## config.mk

```make
export PLATFORM = ihp-sg13g2
export DESIGN_NAME = comp_pipe_arbiter
export DESIGN_NICKNAME = d
export VERILOG_FILES = /design/src/rtl/comp_pipe_arbiter_pkg.sv /design/src/rtl/comp_pipe_arbiter_picker.sv /design/src/rtl/comp_pipe_arbiter.sv
export SDC_FILE = /design/constraint.sdc
export NUM_CORES = 1
export LEC_CHECK = 0
export BUFFER_PORTS_ARGS = -buffer_cell sg13g2_buf_2
export CORE_MARGIN = 22
export CORE_UTILIZATION = 30
export CTS_BUF_LIST = sg13g2_buf_8
export DETAILED_ROUTE_END_ITERATION = 16
export GPL_TIMING_DRIVEN = 0
export SLEW_MARGIN = 20
export SYNTH_ARGS = -nofsm -noshare
export SYNTH_HDL_FRONTEND = slang
export SYNTH_SLANG_ARGS = --single-unit
export TNS_END_PERCENT = 1
```

## constraint.sdc

```tcl
create_clock -name clk -period 2.19 [get_ports clk]
set_input_delay 0.5475 -clock clk [delete_from_list [all_inputs] [get_ports clk]]
set_output_delay 0.5475 -clock clk [all_outputs]
set_load 0.05 [all_outputs]
```

## src/rtl/comp_pipe_arbiter_pkg.sv

```systemverilog
// comp_arb_pkg: shared clog2 helper, tag width and flush FSM state type for comp_pipe_arbiter
package comp_arb_pkg;
  localparam int TAG_W = 4;
  typedef enum logic [1:0] {RUN, DRAIN, HALT} state_t;
  function automatic int clog2(input int v);
    int r;
    r = 0;
    for (int i = 0; i < 31; i++) if ((1 << i) < v) r = i + 1;
    return r;
  endfunction
endpackage

```

## src/rtl/comp_pipe_arbiter_picker.sv

```systemverilog
// comp_rr_picker: combinational round-robin pick (req, ptr in; one-hot grant, index, any out), search starts at ptr+1
module comp_rr_picker
  import comp_arb_pkg::*;
#(
  parameter int NUM_REQ = 4
) (
  input  logic [NUM_REQ-1:0] req,
  input  logic [TAG_W-1:0]   ptr,
  output logic [NUM_REQ-1:0] grant,
  output logic [TAG_W-1:0]   idx,
  output logic               any
);
  logic [TAG_W:0] s;
  always_comb begin
    grant = '0;
    idx = '0;
    any = 1'b0;
    s = '0;
    for (int k = 1; k <= NUM_REQ; k++) begin
      s = {1'b0, ptr} + (TAG_W + 1)'(k);
      s = s >= (TAG_W + 1)'(NUM_REQ) ? s - (TAG_W + 1)'(NUM_REQ) : s;
      if (!any && |(req & (NUM_REQ'(1) << s))) begin
        any = 1'b1;
        idx = s[TAG_W-1:0];
      end
    end
    grant = any ? NUM_REQ'(1) << idx : '0;
  end
endmodule

```

## src/rtl/comp_pipe_arbiter.sv

```systemverilog
// comp_pipe_arbiter: round-robin share of a fixed-latency pipe; ports clk/rst, req_valid/req_data/req_ready, pipe_in_*/pipe_out_data, rsp_valid/rsp_data, flush/flush_done; COMP_ARB_GRANT_CNT_EN adds grant_cnt
module comp_pipe_arbiter
  import comp_arb_pkg::*;
#(
  parameter int NUM_REQ  = 4,
  parameter int DATA_W   = 64,
  parameter int RES_W    = 64,
  parameter int PIPE_LAT = 3
) (
  input  logic                      clk,
  input  logic                      rst,
  input  logic [NUM_REQ-1:0]        req_valid,
  input  logic [NUM_REQ*DATA_W-1:0] req_data,
  output logic [NUM_REQ-1:0]        req_ready,
  output logic                      pipe_in_valid,
  output logic [DATA_W-1:0]         pipe_in_data,
  input  logic [RES_W-1:0]          pipe_out_data,
  output logic [NUM_REQ-1:0]        rsp_valid,
  output logic [RES_W-1:0]          rsp_data,
  input  logic                      flush,
  output logic                      flush_done
`ifdef COMP_ARB_GRANT_CNT_EN
  ,
  output logic [NUM_REQ*32-1:0]     grant_cnt
`endif
);
  localparam int CW = clog2(PIPE_LAT + 2);
  state_t state, state_nxt;
  logic [TAG_W-1:0] rr_ptr, idx, pipe_in_tag;
  logic [TAG_W-1:0] dl_tag [PIPE_LAT];
  logic [PIPE_LAT-1:0] dl_v;
  logic [NUM_REQ-1:0] grant;
  logic [CW-1:0] inflight, inflight_nxt;
  logic any, run, accept, rsp;
  comp_rr_picker #(.NUM_REQ(NUM_REQ)) u_pick (
    .req  (req_valid),
    .ptr  (rr_ptr),
    .grant(grant),
    .idx  (idx),
    .any  (any)
  );
  always_comb begin
    run = state == RUN && !flush && !rst;
    flush_done = state == HALT && !rst;
  end
  assign accept = run && any;
  assign req_ready = run ? grant : '0;
  assign rsp = dl_v[PIPE_LAT-1] && !rst;
  assign rsp_valid = rsp ? NUM_REQ'(1) << dl_tag[PIPE_LAT-1] : '0;
  assign rsp_data = pipe_out_data;
  assign inflight_nxt = inflight + CW'(accept) - CW'(rsp);
  // Halting on the post-update count lets flush_done rise the cycle after the last result.
  always_comb begin
    state_nxt = state == RUN   ? (flush ? (inflight_nxt == '0 ? HALT : DRAIN) : RUN) :
                state == DRAIN ? (inflight_nxt == '0 ? HALT : DRAIN) :
                                 (flush ? HALT : RUN);
  end
  always_ff @(posedge clk) begin
    if (rst) state <= RUN;
    else state <= state_nxt;
  end
  always_ff @(posedge clk) begin
    if (rst) begin
      rr_ptr <= TAG_W'(NUM_REQ - 1);
      pipe_in_valid <= 1'b0;
      pipe_in_data <= '0;
      pipe_in_tag <= '0;
      dl_v <= '0;
      inflight <= '0;
      for (int k = 0; k < PIPE_LAT; k++) dl_tag[k] <= '0;
    end else begin
      pipe_in_valid <= accept;
      inflight <= inflight_nxt;
      dl_v[0] <= pipe_in_valid;
      dl_tag[0] <= pipe_in_tag;
      for (int k = 1; k < PIPE_LAT; k++) begin
        dl_v[k] <= dl_v[k-1];
        dl_tag[k] <= dl_tag[k-1];
      end
      if (accept) begin
        rr_ptr <= idx;
        pipe_in_tag <= idx;
        pipe_in_data <= DATA_W'(req_data >> (DATA_W * int'(idx)));
      end
    end
  end
`ifdef COMP_ARB_GRANT_CNT_EN
  always_ff @(posedge clk) begin
    if (rst) grant_cnt <= '0;
    else for (int i = 0; i < NUM_REQ; i++)
      if (accept && idx == TAG_W'(i)) grant_cnt[i*32 +: 32] <= grant_cnt[i*32 +: 32] + 32'd1;
  end
`endif
endmodule

```

==> results of run 1 <==
metal layers:
layer,part of all wire (%),track usage [%],wire [microns]
Metal5,0.069,0,35
Metal2,51,25.8,25500
Metal3,45,17.7,22600
Metal4,4.4,0.560,2220
cells in the final DEF (no fill, tap or decap), types with 6 or more instances in the layout:
cell type / Yosys / layout
buf_1: 111 / 182
buf_8: 2 / 23
nor2_1: 54 / 53
nand2_1: 69 / 69
buf_4: 21 / 24
buf_16: 1 / 6
dfrbpq_1: 83 / 83
a21oi_1: 68 / 68
buf_2: 22 / 421
a22oi_1: 63 / 63
inv_1: 140 / 153
tiehi: 1 / 83
a21o_1: 24 / 24
o21ai_1: 176 / 176
and2_1: 69 / 69
nor2b_1: 13 / 13
nor3_1: 74 / 74
state kept, by name, indices dropped and copies added, names as in the netlist:
signal         cells
dl_tag             6
dl_v               3
inflight           3
pipe_in_data      64
pipe_in_tag        2
pipe_in_valid      1
rr_ptr             2
state              2
kinds of logic after synthesis:
| kind of cell | count (synthesis) |
|---|---|
| compound gates | 336 |
| buf+inv | 297 |
| simple gates | 293 |
| flops | 83 |
| mux | 5 |
| xor+xnor | 4 |
| other cells | 1 |
metrics by stage:
step	TNS (ps)	total power, mW	hold WS (ps)	utilization (%)
floorplan	0	3.25	246	-
global placement	0	3.80	248	40.6
detailed placement	-18910	3.87	249	42.0
CTS	-21.3	4.95	255	43.6
global route	-8.25	5.17	262	44.0
finish	0	4.93	256	44.0
power groups by stage:
| stage | clock network [mW] | registers, mW | logic, mW |
|---|---|---|---|
| 2_1_floorplan | 0 | 2.56 | 0.697 |
| 3_3_place_gp | 0 | 2.32 | 1.47 |
| 3_5_place_dp | 0 | 2.33 | 1.55 |
| 4_1_cts | 1.06 | 2.31 | 1.57 |
| 5_1_grt | 1.13 | 2.32 | 1.72 |
| 6_report | 1.04 | 2.31 | 1.59 |
area by class of cell:
type / instances / area [sq um]
clock buffers: 17 / 401
tie cells: 83 / 602
flip-flops and latches: 83 / 4070
multi-input cells: 638 / 5930
plain buffers: 157 / 1460
repair buffers: 482 / 4450
inverters: 140 / 762
fillers: 2665 / 22600
clock inverters: 13 / 70.8
repair_timing:
action	4_1_cts	5_1_grt
resized for setup	28	12
setup buffers	1	8
setup endpoints to repair	49	10
pin swaps	3	3
cloned	0	0
worst max path at each step:
stage	start	endpoint	slack (ps)	cells past startpoint
after global routing	flush	req_ready[0]	-8	12
after global placement	req_valid[0]	req_ready[1]	40	7
after CTS	req_valid[3]	req_ready[2]	-20	9
final	flush	req_ready[0]	60	12
after floorplan	req_valid[0]	req_ready[3]	160	6
after detailed placement	flush	req_ready[0]	-610	12
Yosys cell counts (all sizes together):
library cell | instances | area share (%)
and2 | 69 | 5.1
nor4 | 2 | 0.36
and3 | 1 | 0.10
a221oi | 5 | 0.60
mux2 | 5 | 0.75
dfrbpq | 83 | 33
xnor2 | 2 | 0.24
nand2 | 69 | 4.1
or4 | 1 | 0.12
inv | 140 | 6.3
o21ai | 176 | 13
nor2 | 54 | 3.2
nand3b | 3 | 0.31
a21oi | 68 | 5.1
a21o | 24 | 2.5
nand2b | 5 | 0.46
xor2 | 2 | 0.24
buf | 157 | 12
or2 | 1 | 0.075
a22oi | 63 | 5.6
nor2b | 13 | 0.97
nor3 | 75 | 5.7
tiehi | 1 | 0.060
==> impl_metrics.py, run 1 <==
metrics = {
    "outcome": {
        "outcome": "finished with violations",
        "violations": "fanout limit",
    },
    "floorplan": {
        "dieArea_sq_um": 60200,
        "die_y_microns": 245,
        "core_sq_um": 40300,
        "ioPinCount": 465,
        "rows": 53,
        "start_util_pct": 30.2,
        "die_x_microns": 245,
        "tap_cells": 0,
    },
    "finish": {
        "drive_gt1_share_pct": 29.8,
        "instances_no_fill": 1613,
        "fin_area_sq_um": 17700,
        "antenna_cells": 0,
        "syn_to_final_growth_pct": 45.8,
        "nNetsFinal": 1929,
    },
    "routing": {
        "drt-total-wl_microns": 50400,
        "postRouteAntennaNets": 0,
        "vias_per_cell": 5.40,
        "wl_per_cell_microns": 31.2,
        "num_vias": 8714,
        "post-route-drc-count": 0,
        "drt-pass1-iter-count": 5,
        "initialDrtViolationCount": 507,
    },
    "synth": {
        "synth-simple-area-share_pct": 20.5,
        "syn_area_sq_um": 12200,
        "synth_comb_area_leader": "compound AO/OA/AOI/OAI gates",
        "synth_warnings": 2,
        "synth.yosys.seq_area_share_pct": 33.4,
        "ys_seq_elements": 83,
        "synth_xor_xnor_area_share_pct": 0.477,
        "yosysUniqueCellTypes": 29,
        "syn_area_per_cell_sq_um": 11.9,
        "muxShareOfSynthArea_pct": 0.746,
        "synth_compound_area_share_pct": 26.9,
        "syn_inst": 1019,
    },
    "grt": {
        "grt_overflow": 0,
        "grt_max_degree": 17,
        "grt_pass1_vias": 8825,
        "grt_pass1_wl_microns": 71100,
        "grtUsageTotal_pct": 10.8,
        "antenna_found_initial": 0,
    },
    "power": {
        "power_frac_comb_pct": 32.2,
        "power_switching_mw": 1.51,
        "p_per_area_nw_per_um2": 278,
        "p_int_mw": 3.42,
        "irDropWorstVdd_mv": 5.70,
        "p_leak_nw": 1490,
        "sequentialPowerShare_pct": 46.8,
        "pwr-share-clk_pct": 21.0,
        "switching_share_pct": 30.7,
    },
    "worst_setup_path": {
        "critPathCaptureType": "primary output",
        "reg2reg_to": "pipe_in_data[53]$_SDFFE_PP0P_",
        "critPathLaunchType": "primary input",
        "crit_buf_inv": 9,
        "cp.required_ps": 1640,
        "critPathKind": "primary input to primary output",
        "worstRegToRegCells": 12,
        "arrival_ps": 1580,
        "r2r_start": "rr_ptr[1]$_SDFFE_PP1P_",
        "crit_top_cell": "buf_16",
        "worstPathMaxFanout": 8,
        "max_stage_delay_ps": 140,
        "cp_top_family": "buffers and inverters",
        "rrSetupSlack_ps": 300,
        "slowest_stage": "nor4_2",
        "path_cells": "buf_16, nor4_2, buf_4, buf_16, nand2b_2, buf_8, buf_16, buf_16, buf_16, buf_16, nor2_2, buf_8",
    },
    "sta": {
        "post-route-worst-setup-slack_ps": 62.5,
        "fmax_mhz": 470,
        "period_minus_slack_ps": 2130,
        "rsz0062_at_grt": "yes",
        "finalHoldViolCount": 0,
        "finClkSkew_ps": 5.51,
        "fanout_violations": 1,
        "slew_headroom_pct": 88.8,
        "setup_viol": 0,
        "drv_slew": 0,
        "worstMarginPinSlew_ps": 282,
        "fin_crit_sh_pct": 97.1,
    },
    "worst_hold_path": {
        "min_path_cells": 1,
        "worstHoldPathType": "flip-flop to flip-flop",
        "whs_endpoint": "dl_tag[0][4]$_SDFF_PP0_",
        "min_from": "dl_tag[0][0]$_SDFF_PP0_",
    },
    "cts": {
        "clk_latency_ps": 240,
        "hold_buffers": 0,
        "clkSinkCount": 83,
        "htree_levels": 4,
        "cts_buffers": 17,
        "clockBufferDepth": 2,
        "cts.clk_slew.worst_paths_ps": 30,
        "cts_tree": "done",
        "cts_root_buf": "buf_8",
    },
    "place": {
        "dp_cells": 1574,
        "port_buffers": 396,
        "dpl_cell_area_sq_um": 16900,
        "post-place-ws_ps": -610,
        "dpl.hpwl_microns": 42700,
        "gp_congestion": 0.623,
    },
    "flow_run": {
        "drv_cap": 0,
    },
}
Note: power is estimated with default switching activity, not from simulation.
==> run 2, diff against run 1 <==
ABC_AREA = 1   (was not set)
==> run 2 against run 1 <==
Against the previous run: area after synthesis down 16%; wire length down 8.7%; the run ends with fanout limit, setup timing unresolved; combinational power up 83%; power up 28%; highest routed layer is now Metal4; critical path type unchanged.
==> impl_metrics.py, run 2 <==
metrics = {
    "sta": {
        "hold_slack_ps": 258,
        "period_minus_slack_ps": 2380,
        "fin_crit_sh_pct": 109,
        "fmax_mhz": 421,
        "rsz0062_at_grt": "yes",
        "fanout_violations": 1,
        "finalSetupTns_ps": -612,
        "finalHoldViolCount": 0,
        "finClkSkew_ps": 4.02,
        "slew_headroom_pct": 87.2,
        "drv_slew": 0,
        "worstMarginPinSlew_ps": 321,
        "post-route-worst-setup-slack_ps": -188,
        "setup_viol": 4,
    },
    "routing": {
        "postRouteAntennaNets": 0,
        "post-route-drc-count": 0,
        "drt-total-wl_microns": 46000,
        "drt-pass1-iter-count": 5,
        "vias_per_cell": 5.23,
        "wl_per_cell_microns": 33.6,
        "initialDrtViolationCount": 378,
        "num_vias": 7166,
    },
    "cts": {
        "clkSinkCount": 83,
        "clk_latency_ps": 230,
        "cts.clk_slew.worst_paths_ps": 30,
        "cts_tree": "done",
        "htree_levels": 4,
        "clockBufferDepth": 2,
        "cts_root_buf": "buf_8",
        "cts_buffers": 17,
    },
    "grt": {
        "grt_pass1_vias": 7216,
        "grt_pass1_wl_microns": 61700,
        "grt_overflow": 0,
        "antenna_found_initial": 0,
        "grtUsageTotal_pct": 11.2,
        "grt_max_degree": 17,
    },
    "floorplan": {
        "tap_cells": 0,
        "rows": 48,
        "die_y_microns": 229,
        "dieArea_sq_um": 52400,
        "core_sq_um": 33500,
        "start_util_pct": 30.6,
        "ioPinCount": 465,
        "die_x_microns": 229,
    },
    "synth": {
        "synth_most_common_cell": "nand2_1",
        "syn_area_sq_um": 10300,
        "synth_warnings": 2,
        "ys.flop_type": "dfrbpq_1",
        "yosysTopAreaCell": "dfrbpq_1",
        "syn_inst": 781,
        "yosysUniqueCellTypes": 29,
        "syn_area_per_cell_sq_um": 13.1,
        "synth_area_leaders": "dfrbpq_1 (40%), a21oi_1 (16%), nand2_1 (14%)",
        "synth.yosys.seq_area_share_pct": 39.6,
        "yosysTopAreaCellShare_pct": 39.6,
        "synth_common_cells": "nand2_1 (198), a21oi_1 (184), buf_1 (84)",
        "ys_seq_elements": 83,
    },
    "place": {
        "post-place-ws_ps": -720,
        "dpl.hpwl_microns": 39100,
        "gp_congestion": 0.634,
        "port_buffers": 399,
        "dp_cells": 1313,
    },
    "worst_setup_path": {
        "worstPathMaxFanout": 4,
        "worstRegToRegCells": 22,
        "critPathLaunchType": "primary input",
        "cp.required_ps": 1640,
        "arrival_ps": 1830,
        "critPathCaptureType": "primary output",
        "critPathKind": "primary input to primary output",
    },
    "finish": {
        "largest_reg_flops": 64,
        "mostFrequentLayoutCell": "buf_2",
        "largest_register": "pipe_in_data",
        "instances_no_fill": 1370,
        "nNetsFinal": 1686,
        "drive_gt1_share_pct": 38.8,
        "antenna_cells": 0,
        "syn_to_final_growth_pct": 57.0,
        "largestRegisters": "pipe_in_data: 64 flops, dl_tag: 6 flops",
        "layout_common_cells": "buf_2 (416), nand2_1 (195), a21oi_1 (184), buf_1 (122), tiehi (83)",
    },
    "power": {
        "irDropWorstVdd_mv": 8.40,
        "p_leak_nw": 1170,
        "power_mw": 6.30,
        "p_per_area_nw_per_um2": 391,
    },
    "worst_hold_path": {
        "min_path_cells": 1,
        "worstHoldPathType": "flip-flop to flip-flop",
    },
    "outcome": {
        "outcome": "finished with violations",
        "violations": "fanout limit, setup timing",
    },
    "flow_run": {
        "drv_cap": 0,
    },
}
==> run 2: cell count changes after synthesis, moves of 24 or more <==
cell	delta
o21ai_1	-94
nand2_1	+129
buf_8	+24
a22oi_1	-63
nor3_1	-66
and2_1	-68
buf_1	-27
nor2_1	-45
a21oi_1	+116
a21o_1	-24
inv_1	-109
==> run 2: report_power, final <==
part	internal, mW	switching, mW
clock network	0.583	0.444
logic	1.21	1.70
registers	2.30	0.0632
total	4.09	2.21
==> run 2: layer usage <==
layer	GRT usage (%)	routed length, microns	up-vias	part of all wire, %
Metal5	0	0	-	0
Metal4	0.0766	1380	0	3.0
Metal3	17.9	20500	170	45
Metal2	27.9	24100	3312	52
Metal1	-	-	3684	-
==> run 2: per-stage QoR <==
step                      utilization [%]  area (sq um)
after floorplan                         -         10900
after global placement               43.2         14500
after detailed placement             44.3         14800
after CTS                            46.8         15700
after global routing                 48.0         16100
final                                48.0         16100
==> run 2: cells by family (layout without fill, tap and decap cells) <==
group / Yosys count / count (layout) / share of synthesized area, %
other cells: 1 / 83 / 0.0708
xor+xnor: 3 / 3 / 0.425
buf+inv: 153 / 660 / 14.9
flops: 83 / 83 / 39.6
compound gates: 268 / 268 / 23.8
simple gates: 273 / 273 / 21.1
==> run 2: cell type report <==
| type | count | area (sq um) |
|---|---|---|
| plain buffers | 118 | 1350 |
| clock inverters | 13 | 70.8 |
| flip-flops and latches | 83 | 4070 |
| repair buffers | 477 | 4670 |
| inverters | 35 | 232 |
| clock buffers | 17 | 401 |
| fillers | 2195 | 17400 |
| multi-input cells | 544 | 4700 |
| tie cells | 83 | 602 |
==> run 2: final timing paths <==
path | startpoint | endpoint | slack [ps]
worst max-delay path | req_valid[3] | req_ready[2] | -190
worst min-delay path | dl_v[1]$_SDFF_PP0_ | dl_v[2]$_SDFF_PP0_ | 260
worst max register to register | rr_ptr[1]$_SDFFE_PP1P_ | pipe_in_data[56]$_SDFFE_PP0P_ | 80
worst min register to register | dl_v[1]$_SDFF_PP0_ | dl_v[2]$_SDFF_PP0_ | 260
==> run 2: worst max-delay path, cell delays in order <==
cell      delay, ps
buf_16           60
buf_1            60
nand2_1          40
nand2_1          80
nor2_2          100
nand4_1         210
nor2_1          110
nand2b_2        140
buf_1            90
nand2_2          50
buf_8            80
buf_16           70
nor2_2           80
buf_8           110
==> run 2: what timing repair did <==
item,in CTS,in global routing
setup buffers,14,13
endpoints found under the hold margin,0,0
resized for setup,46,51
endpoints found under the setup margin,64,60
pin swaps,13,12
hold buffers,0,0
==> run 3, diff against run 2 <==
CELL_PAD_IN_SITES_DETAIL_PLACEMENT = 0   (was not set)
CELL_PAD_IN_SITES_GLOBAL_PLACEMENT = 2   (was not set)
CORE_UTILIZATION = 25   (was 30)
PLACE_DENSITY_LB_ADDON = 0.1   (was not set)
==> run 3 against run 2 <==
Against the previous run: utilization is 8.7 points lower; non-clock buffer count is 9 lower; highest routed layer unchanged; the flow still finishes with violations (fanout limit, setup timing); global-route usage is 0.79 points lower; critical endpoint is now req_ready[0]; largest power group unchanged; combinational power is 2% lower; sequential power hardly changed; first-iteration DRC count is 16% lower; wire length is 7.2% higher; power is 0.39% lower; final cell count is 0.66% lower; setup slack better by 120 ps; via count is 3.7% lower.
==> impl_metrics.py, run 3 (synthesized netlist as in run 2, its figures left out) <==
metrics = {
    "worst_setup_path": {
        "startpoint": "req_valid[1]",
        "arrival_ps": 1710,
        "worstRegToRegCells": 22,
        "cp.required_ps": 1640,
        "r2r_start": "rr_ptr[0]$_SDFFE_PP1P_",
        "crit_end": "req_ready[0]",
        "worstPathMaxFanout": 8,
        "critPathLaunchType": "primary input",
        "rrSetupSlack_ps": 140,
        "critPathKind": "primary input to primary output",
        "reg2reg_to": "pipe_in_data[54]$_SDFFE_PP0P_",
        "critPathCaptureType": "primary output",
    },
    "routing": {
        "drt-pass1-iter-count": 4,
        "wl_per_cell_microns": 36.2,
        "drt-total-wl_microns": 49300,
        "wl_metal2_microns": 26000,
        "wl_metal4_microns": 1160,
        "postRouteAntennaNets": 0,
        "post-route-drc-count": 0,
        "num_vias": 6904,
        "initialDrtViolationCount": 318,
        "metal3_length_microns": 22100,
        "vias_per_cell": 5.07,
    },
    "grt": {
        "antenna_found_initial": 0,
        "grt_pass1_wl_microns": 65400,
        "grt_max_degree": 17,
        "grt_overflow": 0,
        "grt_pass1_vias": 7123,
        "grtUsageTotal_pct": 10.4,
    },
    "outcome": {
        "violations": "fanout limit, setup timing",
        "outcome": "finished with violations",
    },
    "cts": {
        "hold_buffers": 0,
        "cts_buffers": 17,
        "cts_tree": "done",
        "cts_root_buf": "buf_8",
        "clkSinkCount": 83,
        "clk_latency_ps": 240,
        "htree_levels": 4,
        "clockBufferDepth": 2,
        "cts.clk_slew.worst_paths_ps": 30,
    },
    "worst_hold_path": {
        "worstHoldPathType": "flip-flop to flip-flop",
        "min_from": "dl_tag[0][0]$_SDFF_PP0_",
    },
    "power": {
        "power_frac_comb_pct": 45.6,
        "p_leak_nw": 1610,
        "irDropWorstVdd_mv": 7.96,
        "pwr-share-clk_pct": 16.8,
        "p_int_mw": 4.03,
        "p_per_area_nw_per_um2": 394,
        "power_switching_mw": 2.24,
        "switching_share_pct": 35.7,
        "sequentialPowerShare_pct": 37.6,
    },
    "sta": {
        "setup_viol": 4,
        "fmax_mhz": 443,
        "slew_headroom_pct": 88.7,
        "worstMarginPinSlew_ps": 284,
        "rsz0062_at_grt": "yes",
        "fanout_violations": 1,
        "post-route-worst-setup-slack_ps": -65.1,
        "period_minus_slack_ps": 2260,
        "finalHoldViolCount": 0,
        "drv_slew": 0,
        "fin_crit_sh_pct": 103,
        "finClkSkew_ps": 6.46,
    },
    "floorplan": {
        "start_util_pct": 25.3,
        "rows": 53,
        "ioPinCount": 465,
        "dieArea_sq_um": 60800,
        "die_x_microns": 247,
        "tap_cells": 0,
        "core_sq_um": 40500,
        "die_y_microns": 247,
    },
    "finish": {
        "instances_no_fill": 1361,
        "nNetsFinal": 1677,
        "drive_gt1_share_pct": 38.3,
        "antenna_cells": 0,
        "largestRegisters": "pipe_in_data: 64 flops, dl_tag: 6 flops",
        "final_core_util_pct": 39.3,
        "largest_register": "pipe_in_data",
        "layout_common_cells": "buf_2 (411), nand2_1 (196), a21oi_1 (183), buf_1 (121), tiehi (83)",
        "largest_reg_flops": 64,
        "mostFrequentLayoutCell": "buf_2",
        "syn_to_final_growth_pct": 55.3,
    },
    "place": {
        "dp_cells": 1313,
        "port_buffers": 399,
        "dpl.hpwl_microns": 42400,
        "gp_congestion": 0.643,
    },
    "flow_run": {
        "drv_cap": 0,
    },
}
==> run 3: cell types whose count changed in the layout (fill, tap and decap cells not counted), moves of 2 or more <==
cell	delta
nor2_2	-2
inv_2	-2
buf_2	-5
nor2_1	+2
buf_8	-2
buf_16	-2
==> run 3: how the worst min path moves through the flow <==
stage | end | slack (ps) | cells past startpoint
after floorplan | dl_tag[0][4]$_SDFF_PP0_ | 250 | 1
after global placement | dl_tag[0][5]$_SDFF_PP0_ | 250 | 1
after detailed placement | dl_tag[0][4]$_SDFF_PP0_ | 250 | 1
after CTS | dl_tag[0][4]$_SDFF_PP0_ | 260 | 1
after global routing | dl_v[1]$_SDFF_PP0_ | 260 | 1
final | dl_tag[0][4]$_SDFF_PP0_ | 260 | 1
==> run 3: cell type report <==
| type | count | area (sq um) |
|---|---|---|
| Buffer | 118 | 1340 |
| Clock buffer | 17 | 401 |
| Clock inverter | 13 | 70.8 |
| Fill cell | 2799 | 24600 |
| Inverter | 35 | 234 |
| Multi-Input combinational cell | 544 | 4700 |
| Sequential cell | 83 | 4070 |
| Tie cell | 83 | 602 |
| Timing Repair Buffer | 468 | 4500 |
==> run 3: power by group through the flow <==
stage | Sequential (mW) | Clock, mW | Combinational, mW
after global routing | 2.37 | 1.15 | 3.11
after CTS | 2.36 | 1.09 | 2.77
after global placement | 2.37 | 0 | 2.50
final | 2.36 | 1.05 | 2.86
after floorplan | 2.63 | 0 | 1.34
after detailed placement | 2.38 | 0 | 2.65
==> run 3: timing repair <==
action	in CTS	in global routing
pin swaps	10	10
endpoints found under the setup margin	65	59
setup buffers	11	7
resized for setup	47	36
gates cloned	0	0
==> run 3: metrics by stage <==
stage	hold WS, ps	area, sq um	setup TNS, ps	power (mW)	worst slack, ps
finish	257	15900	-215	6.28	-65.1
global route	265	15900	-631	6.63	-161
CTS	257	15600	-180	6.22	-59.2
detailed placement	249	14800	-33180	5.03	-709
global placement	248	14500	-504	4.88	-200
floorplan	246	10900	0	3.97	36.6
==> run 3: critical path: stages <==
cell	delay [ps]
buf_2	70
inv_1	40
nor3_2	110
nor3_2	80
buf_1	80
nand2b_1	50
o21ai_1	60
nor2_1	80
nand2b_2	100
nor2_2	90
buf_8	90
buf_16	80
inv_2	40
nor2_2	80
buf_8	100
==> run 3: metal layers <==
metal / up-vias / part of all wire, % / track usage [%]
Metal1: 3662 / - / -
Metal2: 3129 / 53 / 25.3
Metal3: 113 / 45 / 17.0
Metal4: 0 / 2.4 / 0.0927
Metal5: - / 0 / 0
